--- src/rtl/ddr3_request_arbiter.sv ---
// Two-requester round-robin arbiter in front of a DDR3 user port: one command in flight at a time.
// Define ARB_WATCHDOG_EN to abort stalled transactions after TIMEOUT_CYCLES with a timeout_err pulse.
module ddr3_request_arbiter #(
  parameter int ADDRESS_BITWIDTH      = 13,
  parameter int BANK_ADDRESS_BITWIDTH = 4,
  parameter int DQ_BITWIDTH           = 8,
  parameter int TIMEOUT_CYCLES        = 1024,
  localparam int AW = BANK_ADDRESS_BITWIDTH + ADDRESS_BITWIDTH
) (
  input  logic                     clk,
  input  logic                     reset,
  input  logic [1:0]               req_valid,
  input  logic [1:0]               req_write,
  input  logic [2*AW-1:0]          req_address,
  input  logic [2*DQ_BITWIDTH-1:0] req_wdata,
  output logic [1:0]               req_ready,
  output logic [1:0]               rsp_valid,
  output logic [DQ_BITWIDTH-1:0]   rsp_rdata,
  output logic [1:0]               timeout_err,
  output logic                     write_enable,
  output logic                     read_enable,
  output logic [AW-1:0]            i_user_data_address,
  output logic [DQ_BITWIDTH-1:0]   i_user_data,
  input  logic [DQ_BITWIDTH-1:0]   o_user_data,
  input  logic                     ctrl_ready,
  input  logic                     ctrl_rdata_valid
);

  typedef enum logic [1:0] {IDLE = 2'd0, ISSUE = 2'd1, WAIT_RD = 2'd2} state_t;

  state_t                   state, state_next;
  logic                     last_grant, grant_q, grant_sel, take, done, abort;
  logic                     cmd_write;
  logic [AW-1:0]            cmd_addr;
  logic [DQ_BITWIDTH-1:0]   cmd_wdata;
  logic [1:0]               rsp_valid_q;
  logic [DQ_BITWIDTH-1:0]   rsp_rdata_q;

  // Handshake: a command transfers in the cycle where req_valid[n] and req_ready[n] are both high;
  // req_ready is offered only in IDLE, to a single requester, and is forced low while reset is high.
  assign grant_sel = (req_valid == 2'b11) ? ~last_grant : req_valid[1];
  assign take      = (state == IDLE) && (|req_valid) && !reset;
  assign done      = ((state == ISSUE) && ctrl_ready) || ((state == WAIT_RD) && ctrl_rdata_valid);

`ifdef ARB_WATCHDOG_EN
  localparam int WDW = (TIMEOUT_CYCLES > 2) ? $clog2(TIMEOUT_CYCLES) : 1;
  localparam logic [WDW-1:0] WD_LAST = WDW'(TIMEOUT_CYCLES - 1);

  logic [WDW-1:0] wd_count;
  logic [1:0]     timeout_q;

  assign abort = (state != IDLE) && !done && (wd_count == WD_LAST);

  // Counter sits at zero in IDLE, so the first ISSUE cycle always sees a fresh count.
  always_ff @(posedge clk or posedge reset) begin
    if (reset) begin
      wd_count  <= '0;
      timeout_q <= '0;
    end else begin
      timeout_q <= '0;
      if (state == IDLE) wd_count <= '0;
      else               wd_count <= wd_count + WDW'(1);
      if (abort) timeout_q[grant_q] <= 1'b1;
    end
  end

  assign timeout_err = timeout_q;
`else
  assign abort       = 1'b0;
  assign timeout_err = 2'b00;
`endif

  always_comb begin
    state_next   = state;
    req_ready    = '0;
    write_enable = 1'b0;
    read_enable  = 1'b0;
    case (state)
      IDLE: begin
        if (take) begin
          req_ready[grant_sel] = 1'b1;
          state_next           = ISSUE;
        end
      end
      ISSUE: begin
        write_enable = cmd_write;
        read_enable  = ~cmd_write;
        if (ctrl_ready) state_next = cmd_write ? IDLE : WAIT_RD;
        else if (abort) state_next = IDLE;
      end
      WAIT_RD: begin
        if (ctrl_rdata_valid || abort) state_next = IDLE;
      end
      default: state_next = IDLE;
    endcase
  end

  always_ff @(posedge clk or posedge reset) begin
    if (reset) begin
      state       <= IDLE;
      last_grant  <= 1'b1;
      grant_q     <= 1'b0;
      cmd_write   <= 1'b0;
      cmd_addr    <= '0;
      cmd_wdata   <= '0;
      rsp_valid_q <= '0;
      rsp_rdata_q <= '0;
    end else begin
      state       <= state_next;
      rsp_valid_q <= '0;
      if (take) begin
        last_grant <= grant_sel;
        grant_q    <= grant_sel;
        cmd_write  <= req_write[grant_sel];
        cmd_addr   <= grant_sel ? req_address[2*AW-1:AW] : req_address[AW-1:0];
        cmd_wdata  <= grant_sel ? req_wdata[2*DQ_BITWIDTH-1:DQ_BITWIDTH] : req_wdata[DQ_BITWIDTH-1:0];
      end
      if ((state == WAIT_RD) && ctrl_rdata_valid) begin
        rsp_valid_q[grant_q] <= 1'b1;
        rsp_rdata_q          <= o_user_data;
      end
    end
  end

  assign i_user_data_address = cmd_addr;
  assign i_user_data         = cmd_wdata;
  assign rsp_valid           = rsp_valid_q;
  assign rsp_rdata           = rsp_rdata_q;

endmodule
--- config.mk ---
export PLATFORM = asap7
export DESIGN_NAME = ddr3_request_arbiter
export DESIGN_NICKNAME = d
export VERILOG_FILES = /design/src/rtl/ddr3_request_arbiter.sv
export SDC_FILE = /design/constraint.sdc
export NUM_CORES = 1
export LEC_CHECK = 0
export BUFFER_PORTS_ARGS = -buffer_cell BUFx2_ASAP7_75t_R
export CORE_ASPECT_RATIO = 1.1
export CORE_MARGIN = 1
export CORE_UTILIZATION = 49
export CORNER = BC
export CTS_CLUSTER_SIZE = 14
export DETAILED_ROUTE_END_ITERATION = 8
export PLACE_DENSITY = 0.85
export SLEW_MARGIN = 25
export SYNTH_ARGS = -nofsm -noshare
export SYNTH_HDL_FRONTEND = slang
export SYNTH_SLANG_ARGS = --single-unit
--- constraint.sdc ---
# times in ps, capacitances in fF
create_clock -name clk -period 350 [get_ports clk]
set_clock_uncertainty 10 [all_clocks]
set_input_delay 105 -clock clk [delete_from_list [all_inputs] [get_ports clk]]
set_output_delay 105 -clock clk [all_outputs]
set_load 5 [all_outputs]
==> results of run 1 <==
[cell usage after synthesis (all sizes together)]
master / count / area share
AND2: 27 / 0.076
AND3: 2 / 0.0057
AND4: 1 / 0.0033
AO21: 2 / 0.0057
AO221: 26 / 0.12
BUF: 17 / 0.049
DFFASRHQN: 40 / 0.49
INV: 43 / 0.061
NAND2: 11 / 0.033
NOR2: 4 / 0.013
NOR3: 1 / 0.0052
OA21: 34 / 0.11
OAI21: 3 / 0.011
OR2: 1 / 0.0028
OR3: 2 / 0.0061
TIEHI: 1 / 0.0014
TIELO: 1 / 0.0014
[state kept, by name, summed over array words and instances (netlist names)]
signal / count
state: 2
cmd_write: 1
i_user_data_address: 17
rsp_rdata: 8
rsp_valid: 2
grant_q: 1
last_grant: 1
i_user_data: 8
[per-layer routing]
metal	vias up	GRT usage	part of all wire
M1	945	-	-
M2	1224	0.172	0.30
M3	209	0.154	0.45
M4	75	0.0353	0.13
M5	0	0.0622	0.12
M6	0	0	0
M7	-	0	0
[kinds of logic after synthesis]
group | count (synthesis) | synth area share
buffers and inverters | 60 | 0.110
and+or+nand+nor | 49 | 0.146
other | 2 | 0.00283
DFF | 40 | 0.490
AOI/OAI and AO/OA | 65 | 0.252
[where the power goes]
| part | internal [W] | switching [W] | leakage [nW] | total [W] |
|---|---|---|---|---|
| Combinational | 0.000202 | 0.000275 | 14.0 | 0.000477 |
| Clock | 0.0000439 | 0.0000562 | 0.538 | 0.000100 |
| Sequential | 0.000291 | 0.0000389 | 4.82 | 0.000330 |
[final cells by class]
class | count | area, sq um
tie | 42 | 1.84
inverter | 43 | 1.90
clock buffer | 7 | 0.671
tap | 60 | 1.75
sequential | 40 | 15.2
clock inverter | 1 | 0.0729
fill | 361 | 19.1
timing repair buffer | 109 | 8.02
multi-input combinational | 114 | 12.3
[through the flow]
step,hold slack (ps),utilization
detailed placement,28.8,0.674
CTS,29.0,0.686
global route,30.5,0.686
floorplan,27.0,-
global placement,28.4,0.674
finish,29.0,0.686
[how the worst max path moves through the flow]
| stage | startpoint | to | slack [ps] | cells past startpoint |
|---|---|---|---|---|
| 2_1_floorplan | req_valid[1] | req_ready[1] | 20 | 6 |
| 3_3_place_gp | req_valid[1] | req_ready[1] | 25 | 6 |
| 3_5_place_dp | req_valid[1] | req_ready[1] | 23 | 6 |
| 4_1_cts | req_valid[1] | req_ready[1] | 22 | 6 |
| 5_1_grt | req_valid[1] | req_ready[1] | 18 | 6 |
| 6_report | req_valid[1] | req_ready[1] | 22 | 6 |
==> out/results.ini, run 1 <==
[worst_hold_path]
min_to=last_grant
min_path_cells=1
hp-start=last_grant
hp-class=register to register

[setup_path]
crit_family=buffers and inverters
r2r_start=state[0]
required_ps=235
critPathMaxStageDelay_ps=27
crit_chain=BUFx2, INVx1, AO21x1, OR2x2, INVx2, BUFx2
cp-end-kind=output port
ff2ff_setup_slack_ps=145
cp_common_cell=BUFx2
r2r-end=rsp_rdata[7]
rr_worst_depth=4
crit_buf_inv=4
worstPathArrival_ps=213
worstPathMaxFanout=8
cp-start-kind=input port
cpMaxStageDelayCell=AO21x1
crit_type=input port to output port

[place]
dpl.cell_count=408
pre_cts_slack_ps=22.5
dp_hpwl_microns=527
portBuffers=104
place.gp.congestion=0.529
post_dp_cell_area_sq_um=41.0

[timing]
post-route-period-util=0.938
finalMaxSlewViolations=0
hold_viol=0
post-route-min-period_ps=328
worstMarginPinSlew_ps=120
setup_viol=0
fin_ws_ps=21.8
slew-limit-headroom=0.626
max_freq_mhz=3050
rsz0062_at_grt=false
finalSetupTns_ps=0

[floorplanning]
io_pins=107
die_area_sq_um=99.0
initial_core_util=0.509
fp.dieH_microns=10.3
die_x_microns=9.58
core_area_sq_um=60.8
rows=30

[clock_tree]
clkSinkCount=40
tritoncts=done
cts_buffers=5
root_buffer=BUFx2
cts.clk_slew.worst_paths_ps=26
holdBufCountCts=0
clock_latency_ps=39
cts.path.max_buffers=2
cts_max_level=2
cts_resized=0
postCtsSetupRepairBufs=0

[drt]
via_per_inst=5.90
vias=2453
drc_errors=0
firstDrtPassIters=7
m2_length_microns=199
drt-total-wl_microns=668
wire_per_inst_microns=1.61
wl_m3_microns=298
postRouteAntennaNets=0
initialDrtViolationCount=97
wl_m4_microns=90

[global_routing]
grt_overflow=0
grt_max_degree=37
grt_first_pass_wirelength_microns=1080
first_global_vias=2417
track_usage=0.0851

[cells_and_area]
most-common-layout-cells=BUFx2, INVx1, DFFASRHQNx1, TIEHIx1, OA21x2
final_cells=416
syn2layout_area_growth_pct=34.7
layout.cells.most_common=BUFx2
nNetsFinal=421
antennaDiodeCount=0
drive_above_1_share=0.514
final_cell_area_sq_um=41.7

[synthesis]
ys_seq_area_frac=0.490
syn_area_sq_um=31.0
ys_ff_latch=40
syn_inst=216
yosysUniqueCellTypes=24
synth_warnings=1
syn_avg_cell_area_sq_um=0.143

[job]
timing.max_cap.violations=0

[power_and_ir_drop]
power_density_nw_per_um2=21700
leakage_nw=19.4
power_w=0.000906
max-vdd-ir-drop_v=0.00366

[run_status]
status=completed

Note: power is estimated with default switching activity, not from simulation.
==> run 2, diff against run 1 <==
--- a/config.mk
+++ b/config.mk
@@ -8,11 +8,11 @@
 export BUFFER_PORTS_ARGS = -buffer_cell BUFx2_ASAP7_75t_R
 export CORE_ASPECT_RATIO = 1.1
 export CORE_MARGIN = 1
-export CORE_UTILIZATION = 49
+export CORE_UTILIZATION = 53
 export CORNER = BC
 export CTS_CLUSTER_SIZE = 14
 export DETAILED_ROUTE_END_ITERATION = 8
-export PLACE_DENSITY = 0.85
+export PLACE_DENSITY = 0.9
 export SLEW_MARGIN = 25
 export SYNTH_ARGS = -nofsm -noshare
 export SYNTH_HDL_FRONTEND = slang
==> constraint.sdc (replaced) <==
# times in ps, capacitances in fF
create_clock -name clk -period 400 [get_ports clk]
set_clock_uncertainty 10 [all_clocks]
set_input_delay 120 -clock clk [delete_from_list [all_inputs] [get_ports clk]]
set_output_delay 120 -clock clk [all_outputs]
set_load 5 [all_outputs]
==> run 2 against run 1 <==
Against the previous run: sequential cell count unchanged; global-route usage up 0.52 points; non-clock buffer count unchanged; hold slack better by 0.69 ps; worst setup slack better by 27 ps; largest cell class unchanged; largest power group unchanged.
==> out/results.ini, run 2 (synthesized netlist as in run 1, its figures left out) <==
[run_status]
status=completed

[cells_and_area]
fillers=342  ; -5.3%
regArea_sq_um=15.2  ; unchanged
antennaDiodeCount=0  ; unchanged
syn2layout_area_growth_pct=34.3
drive_above_1_share=0.513  ; -0.00137
final_cells=413  ; -0.72%
layout.cells.most_common=BUFx2
nNetsFinal=421  ; unchanged
multiInputGateArea_sq_um=12.3  ; unchanged
most-common-layout-cells=BUFx2, INVx1, DFFASRHQNx1, TIEHIx1, OA21x2
largest_register_ffs=17  ; unchanged

[drt]
drt-total-wl_microns=671  ; +0.45%
drc_errors=0  ; unchanged
firstDrtPassIters=6  ; -1
via_per_inst=5.97  ; +1.2%
postRouteAntennaNets=0  ; unchanged
initialDrtViolationCount=65  ; -33%
wire_per_inst_microns=1.62  ; +1.2%
vias=2464  ; +0.45%

[timing]
finalSetupTns_ps=0  ; unchanged
finalMaxSlewViolations=0  ; unchanged
max_freq_mhz=2850
post-route-min-period_ps=351
hold_slack_ps=29.7  ; +0.689 ps
slew-limit-headroom=0.614  ; -0.0114
setup_viol=0  ; unchanged
post-route-period-util=0.877
rsz0062_at_grt=false
hold_viol=0  ; unchanged
fin_ws_ps=49.0  ; +27.3 ps
worstMarginPinSlew_ps=123  ; +3.65 ps

[floorplanning]
io_pins=107  ; unchanged
rows=29  ; -3.3%
die_x_microns=9.29  ; -3.0%
core_area_sq_um=56.7  ; -6.8%
fp.dieH_microns=10.0  ; -3.1%
die_area_sq_um=93.0  ; -6.1%
initial_core_util=0.546  ; +0.0372

[power_and_ir_drop]
leakage_nw=19.3  ; -0.25%
power_density_nw_per_um2=19000  ; -13%
max-vdd-ir-drop_v=0.00399  ; +9.0%

[clock_tree]
cts_max_level=2  ; unchanged
root_buffer=BUFx2
clkSinkCount=40  ; unchanged
clock_latency_ps=38  ; about the same
cts.clk_slew.worst_paths_ps=23  ; -3 ps
cts_buffers=5  ; unchanged
postCtsSetupRepairBufs=0  ; unchanged
tritoncts=done
cts_resized=0  ; unchanged
cts.path.max_buffers=2  ; unchanged
holdBufCountCts=0  ; unchanged

[setup_path]
critPathMaxStageDelay_ps=27  ; about the same
cp-end-kind=output port
crit_buf_inv=4  ; unchanged
worstPathMaxFanout=8  ; unchanged
required_ps=270  ; +35 ps
worstPathArrival_ps=221  ; +8 ps
crit_chain=BUFx2, INVx1, AO21x1, OR2x2, INVx2, BUFx2
crit_type=input port to output port
cpMaxStageDelayCell=AO21x1
cp_common_cell=BUFx2
cp-start-kind=input port
crit_family=buffers and inverters

[place]
dpl.cell_count=406  ; -0.49%
pre_cts_slack_ps=49.7  ; +27.1 ps
place.gp.congestion=0.527  ; -0.55%
portBuffers=104  ; unchanged
dp_hpwl_microns=537  ; +1.9%

[global_routing]
grt_overflow=0  ; unchanged
grt_first_pass_wirelength_microns=1070  ; -0.37%
track_usage=0.0904  ; +0.00525
first_global_vias=2459  ; +1.7%
grt_max_degree=38  ; +2.7%

[job]
timing.max_cap.violations=0  ; unchanged

[worst_hold_path]
hp-class=register to register

==> run 2: path summary, 6_finish.rpt <==
path / startpoint / end / slack [ps] / cells after the start
worst max-delay path: req_valid[1] / req_ready[1] / 49 / 6
worst min-delay path: last_grant / last_grant / 30 / 1
worst max register to register: state[0] / rsp_rdata[0] / 197 / 4
worst min register to register: last_grant / last_grant / 30 / 1
max in group asynchronous: reset / state[0] / 243 / 3
min in group asynchronous: reset / i_user_data[2] / 73 / 2
==> run 2: report_power, final <==
part           internal [W]  total [W]  leakage [nW]  switching (W)
Combinational      0.000177   0.000417          14.0       0.000240
Sequential         0.000254   0.000289          4.82      0.0000349
Clock             0.0000369  0.0000819         0.489      0.0000450
Total              0.000468   0.000788          19.3       0.000320
==> run 2: layout make-up <==
cell class,instances,share of cell area
multi-input combinational,114,0.296
sequential,40,0.365
tap,58,0.0407
tie,42,0.0442
timing repair buffer,109,0.193
inverter,43,0.0456
clock buffer,7,0.0161
==> run 2: metrics by stage <==
stage,area (sq um),util,power [W]
2_1_floorplan,32.7,-,0.000610
3_3_place_gp,40.9,0.722,0.000707
3_5_place_dp,40.9,0.722,0.000714
4_1_cts,41.6,0.734,0.000793
5_1_grt,41.6,0.734,0.000814
6_report,41.6,0.734,0.000788
==> run 2: metal layers <==
layer,vias to the layer above,GRT usage,wire [microns]
M3,196,0.189,330
M6,0,0,0
M1,944,-,-
M7,-,0,0
M2,1250,0.165,204
M4,74,0.0349,63
M5,0,0.0542,72
==> run 3, diff against run 2 <==
--- a/config.mk
+++ b/config.mk
@@ -8,11 +8,11 @@
 export BUFFER_PORTS_ARGS = -buffer_cell BUFx2_ASAP7_75t_R
 export CORE_ASPECT_RATIO = 1.1
 export CORE_MARGIN = 1
-export CORE_UTILIZATION = 53
+export CORE_UTILIZATION = 40
 export CORNER = BC
 export CTS_CLUSTER_SIZE = 14
 export DETAILED_ROUTE_END_ITERATION = 8
-export PLACE_DENSITY = 0.9
+export PLACE_DENSITY = 0.72
 export SLEW_MARGIN = 25
 export SYNTH_ARGS = -nofsm -noshare
 export SYNTH_HDL_FRONTEND = slang
==> run 3 against run 2 <==
Against the previous run: register-to-register slack about the same; sequential share of layout area down 0.29 points; global-route usage down 1.7 points; first-iteration DRC count up 54%; routed wire length down 0.60%; count of clock-buffer cells in the layout up 1; non-clock buffer count up 1; sequential cell count unchanged; final cell count up 2.4%; total power down 0.40%.
==> out/results.ini, run 3 (synthesized netlist as in run 1, its figures left out) <==
[clock_tree]
cts.path.max_buffers=2  ; unchanged
clock_latency_ps=38  ; about the same
tritoncts=done
clkSinkCount=40  ; unchanged
cts_buffers=5  ; unchanged
holdBufCountCts=0  ; unchanged
cts_max_level=2  ; unchanged
postCtsSetupRepairBufs=0  ; unchanged
cts_resized=0  ; unchanged
cts.clk_slew.worst_paths_ps=25  ; +2 ps
root_buffer=BUFx2

[timing]
post-route-period-util=0.872  ; -0.00543
hold_viol=0  ; unchanged
max_freq_mhz=2870  ; +0.62%
setup_viol=0  ; unchanged
finalSetupTns_ps=0  ; unchanged
finalMaxSlewViolations=0  ; unchanged
rsz0062_at_grt=false
worstMarginPinSlew_ps=123  ; -0.217 ps
post-route-min-period_ps=349  ; -2.17 ps
slew-limit-headroom=0.615  ; +0.000680
hold_slack_ps=28.7  ; -1.02 ps

[setup_path]
ff2ff_setup_slack_ps=196  ; about the same
critPathMaxStageDelay_ps=25  ; -2 ps
cp_common_cell=BUFx2
crit_chain=BUFx2, NOR2x2, OR3x2, OR2x2, INVx2, BUFx2
rr_worst_depth=4  ; unchanged
r2r-end=rsp_rdata[0]
worstPathArrival_ps=219  ; -2 ps
r2r_start=state[0]
cp-start-kind=input port
cpMaxStageDelayCell=OR3x2
required_ps=270  ; about the same
crit_type=input port to output port
cp-end-kind=output port
worstPathMaxFanout=3  ; -5

[power_and_ir_drop]
max-vdd-ir-drop_v=0.00371  ; -7.1%
leakage_nw=19.4  ; +0.20%
power_density_nw_per_um2=18700  ; -1.2%
power_w=0.000785  ; -0.40%

[cells_and_area]
drive_above_1_share=0.515  ; +0.00273
largest_register_ffs=17  ; unchanged
nNetsFinal=422  ; +0.24%
most-common-layout-cells=BUFx2, INVx1, DFFASRHQNx1, TIEHIx1, OA21x2
syn2layout_area_growth_pct=35.4
antennaDiodeCount=0  ; unchanged
layout.cells.most_common=BUFx2

[worst_hold_path]
min_to=last_grant
hp-class=register to register
hp-start=last_grant
min_path_cells=1  ; unchanged

[drt]
drc_errors=0  ; unchanged
drt-total-wl_microns=667  ; -0.60%
via_per_inst=5.82  ; -2.5%
postRouteAntennaNets=0  ; unchanged
firstDrtPassIters=5  ; -1
wire_per_inst_microns=1.58  ; -2.9%
initialDrtViolationCount=100  ; +54%
vias=2461  ; -0.12%

[floorplanning]
initial_core_util=0.418  ; -0.129
die_area_sq_um=117  ; +25%
die_x_microns=10.4  ; +12%
core_area_sq_um=74.1  ; +31%
io_pins=107  ; unchanged
rows=33  ; +14%
fp.dieH_microns=11.2  ; +12%

[global_routing]
grt_overflow=0  ; unchanged
track_usage=0.0734  ; -0.0170
grtUsagem3=0.134  ; -0.0552
grt_use_m4=0.0452  ; +0.0103
grt_max_degree=29  ; -24%
grt_busiest_layer=M2
first_global_vias=2499  ; +1.6%
grt_use_m2=0.154  ; -0.0114
grt_first_pass_wirelength_microns=1100  ; +2.6%

[job]
timing.max_cap.violations=0  ; unchanged

[place]
portBuffers=104  ; unchanged
dp_hpwl_microns=535  ; -0.39%
place.gp.congestion=0.531  ; +0.78%

[run_status]
status=completed

[run 3: changes by cell type in the layout (fill, tap and decap cells not counted)]
cell    delta
BUFx12     -1
BUFx8      +1
BUFx3      +1
BUFx2      +1
[run 3: stage by stage]
step / std cells / utilization / setup slack (ps) / area [sq um]
final: 423 / 0.566 / 51.2 / 41.9
after global routing: 423 / 0.566 / 48.3 / 41.9
after CTS: 423 / 0.566 / 50.7 / 41.9
after detailed placement: 415 / 0.556 / 51.1 / 41.2
after global placement: 415 / 0.556 / 51.1 / 41.2
after floorplan: 256 / - / 40.4 / 32.7
[run 3: how the worst max path moves through the flow]
stage	start	endpoint	slack (ps)	cells after the start
after floorplan	req_valid[1]	req_ready[1]	40	6
after global placement	req_valid[1]	req_ready[1]	51	6
after detailed placement	req_valid[0]	req_ready[1]	51	6
after CTS	req_valid[0]	req_ready[1]	51	6
after global routing	req_valid[0]	req_ready[1]	48	6
final	req_valid[0]	req_ready[1]	51	6
[run 3: power breakdown]
| part | switching [W] | internal, W |
|---|---|---|
| clock network | 0.0000452 | 0.0000344 |
| logic | 0.000240 | 0.000177 |
| registers | 0.0000339 | 0.000254 |
[run 3: area by class of cell]
type / instances / area, sq um
well taps: 66 / 1.92
flip-flops and latches: 40 / 15.2
fillers: 432 / 32.2
multi-input cells: 114 / 12.3
tie cells: 42 / 1.84
inverters: 43 / 1.90
clock buffers: 8 / 0.685
repair buffers: 110 / 8.11
[run 3: per-layer routing]
metal	up-vias	wire, microns
M7	-	0
M6	0	0
M5	0	42
M4	52	92
M3	200	288
M2	1262	243
M1	947	-
[run 3: worst max-delay path: cells and delay by family]
kind                   cells  cell delay [ps]
buffers and inverters      3               40
and+or+nand+nor            3               57
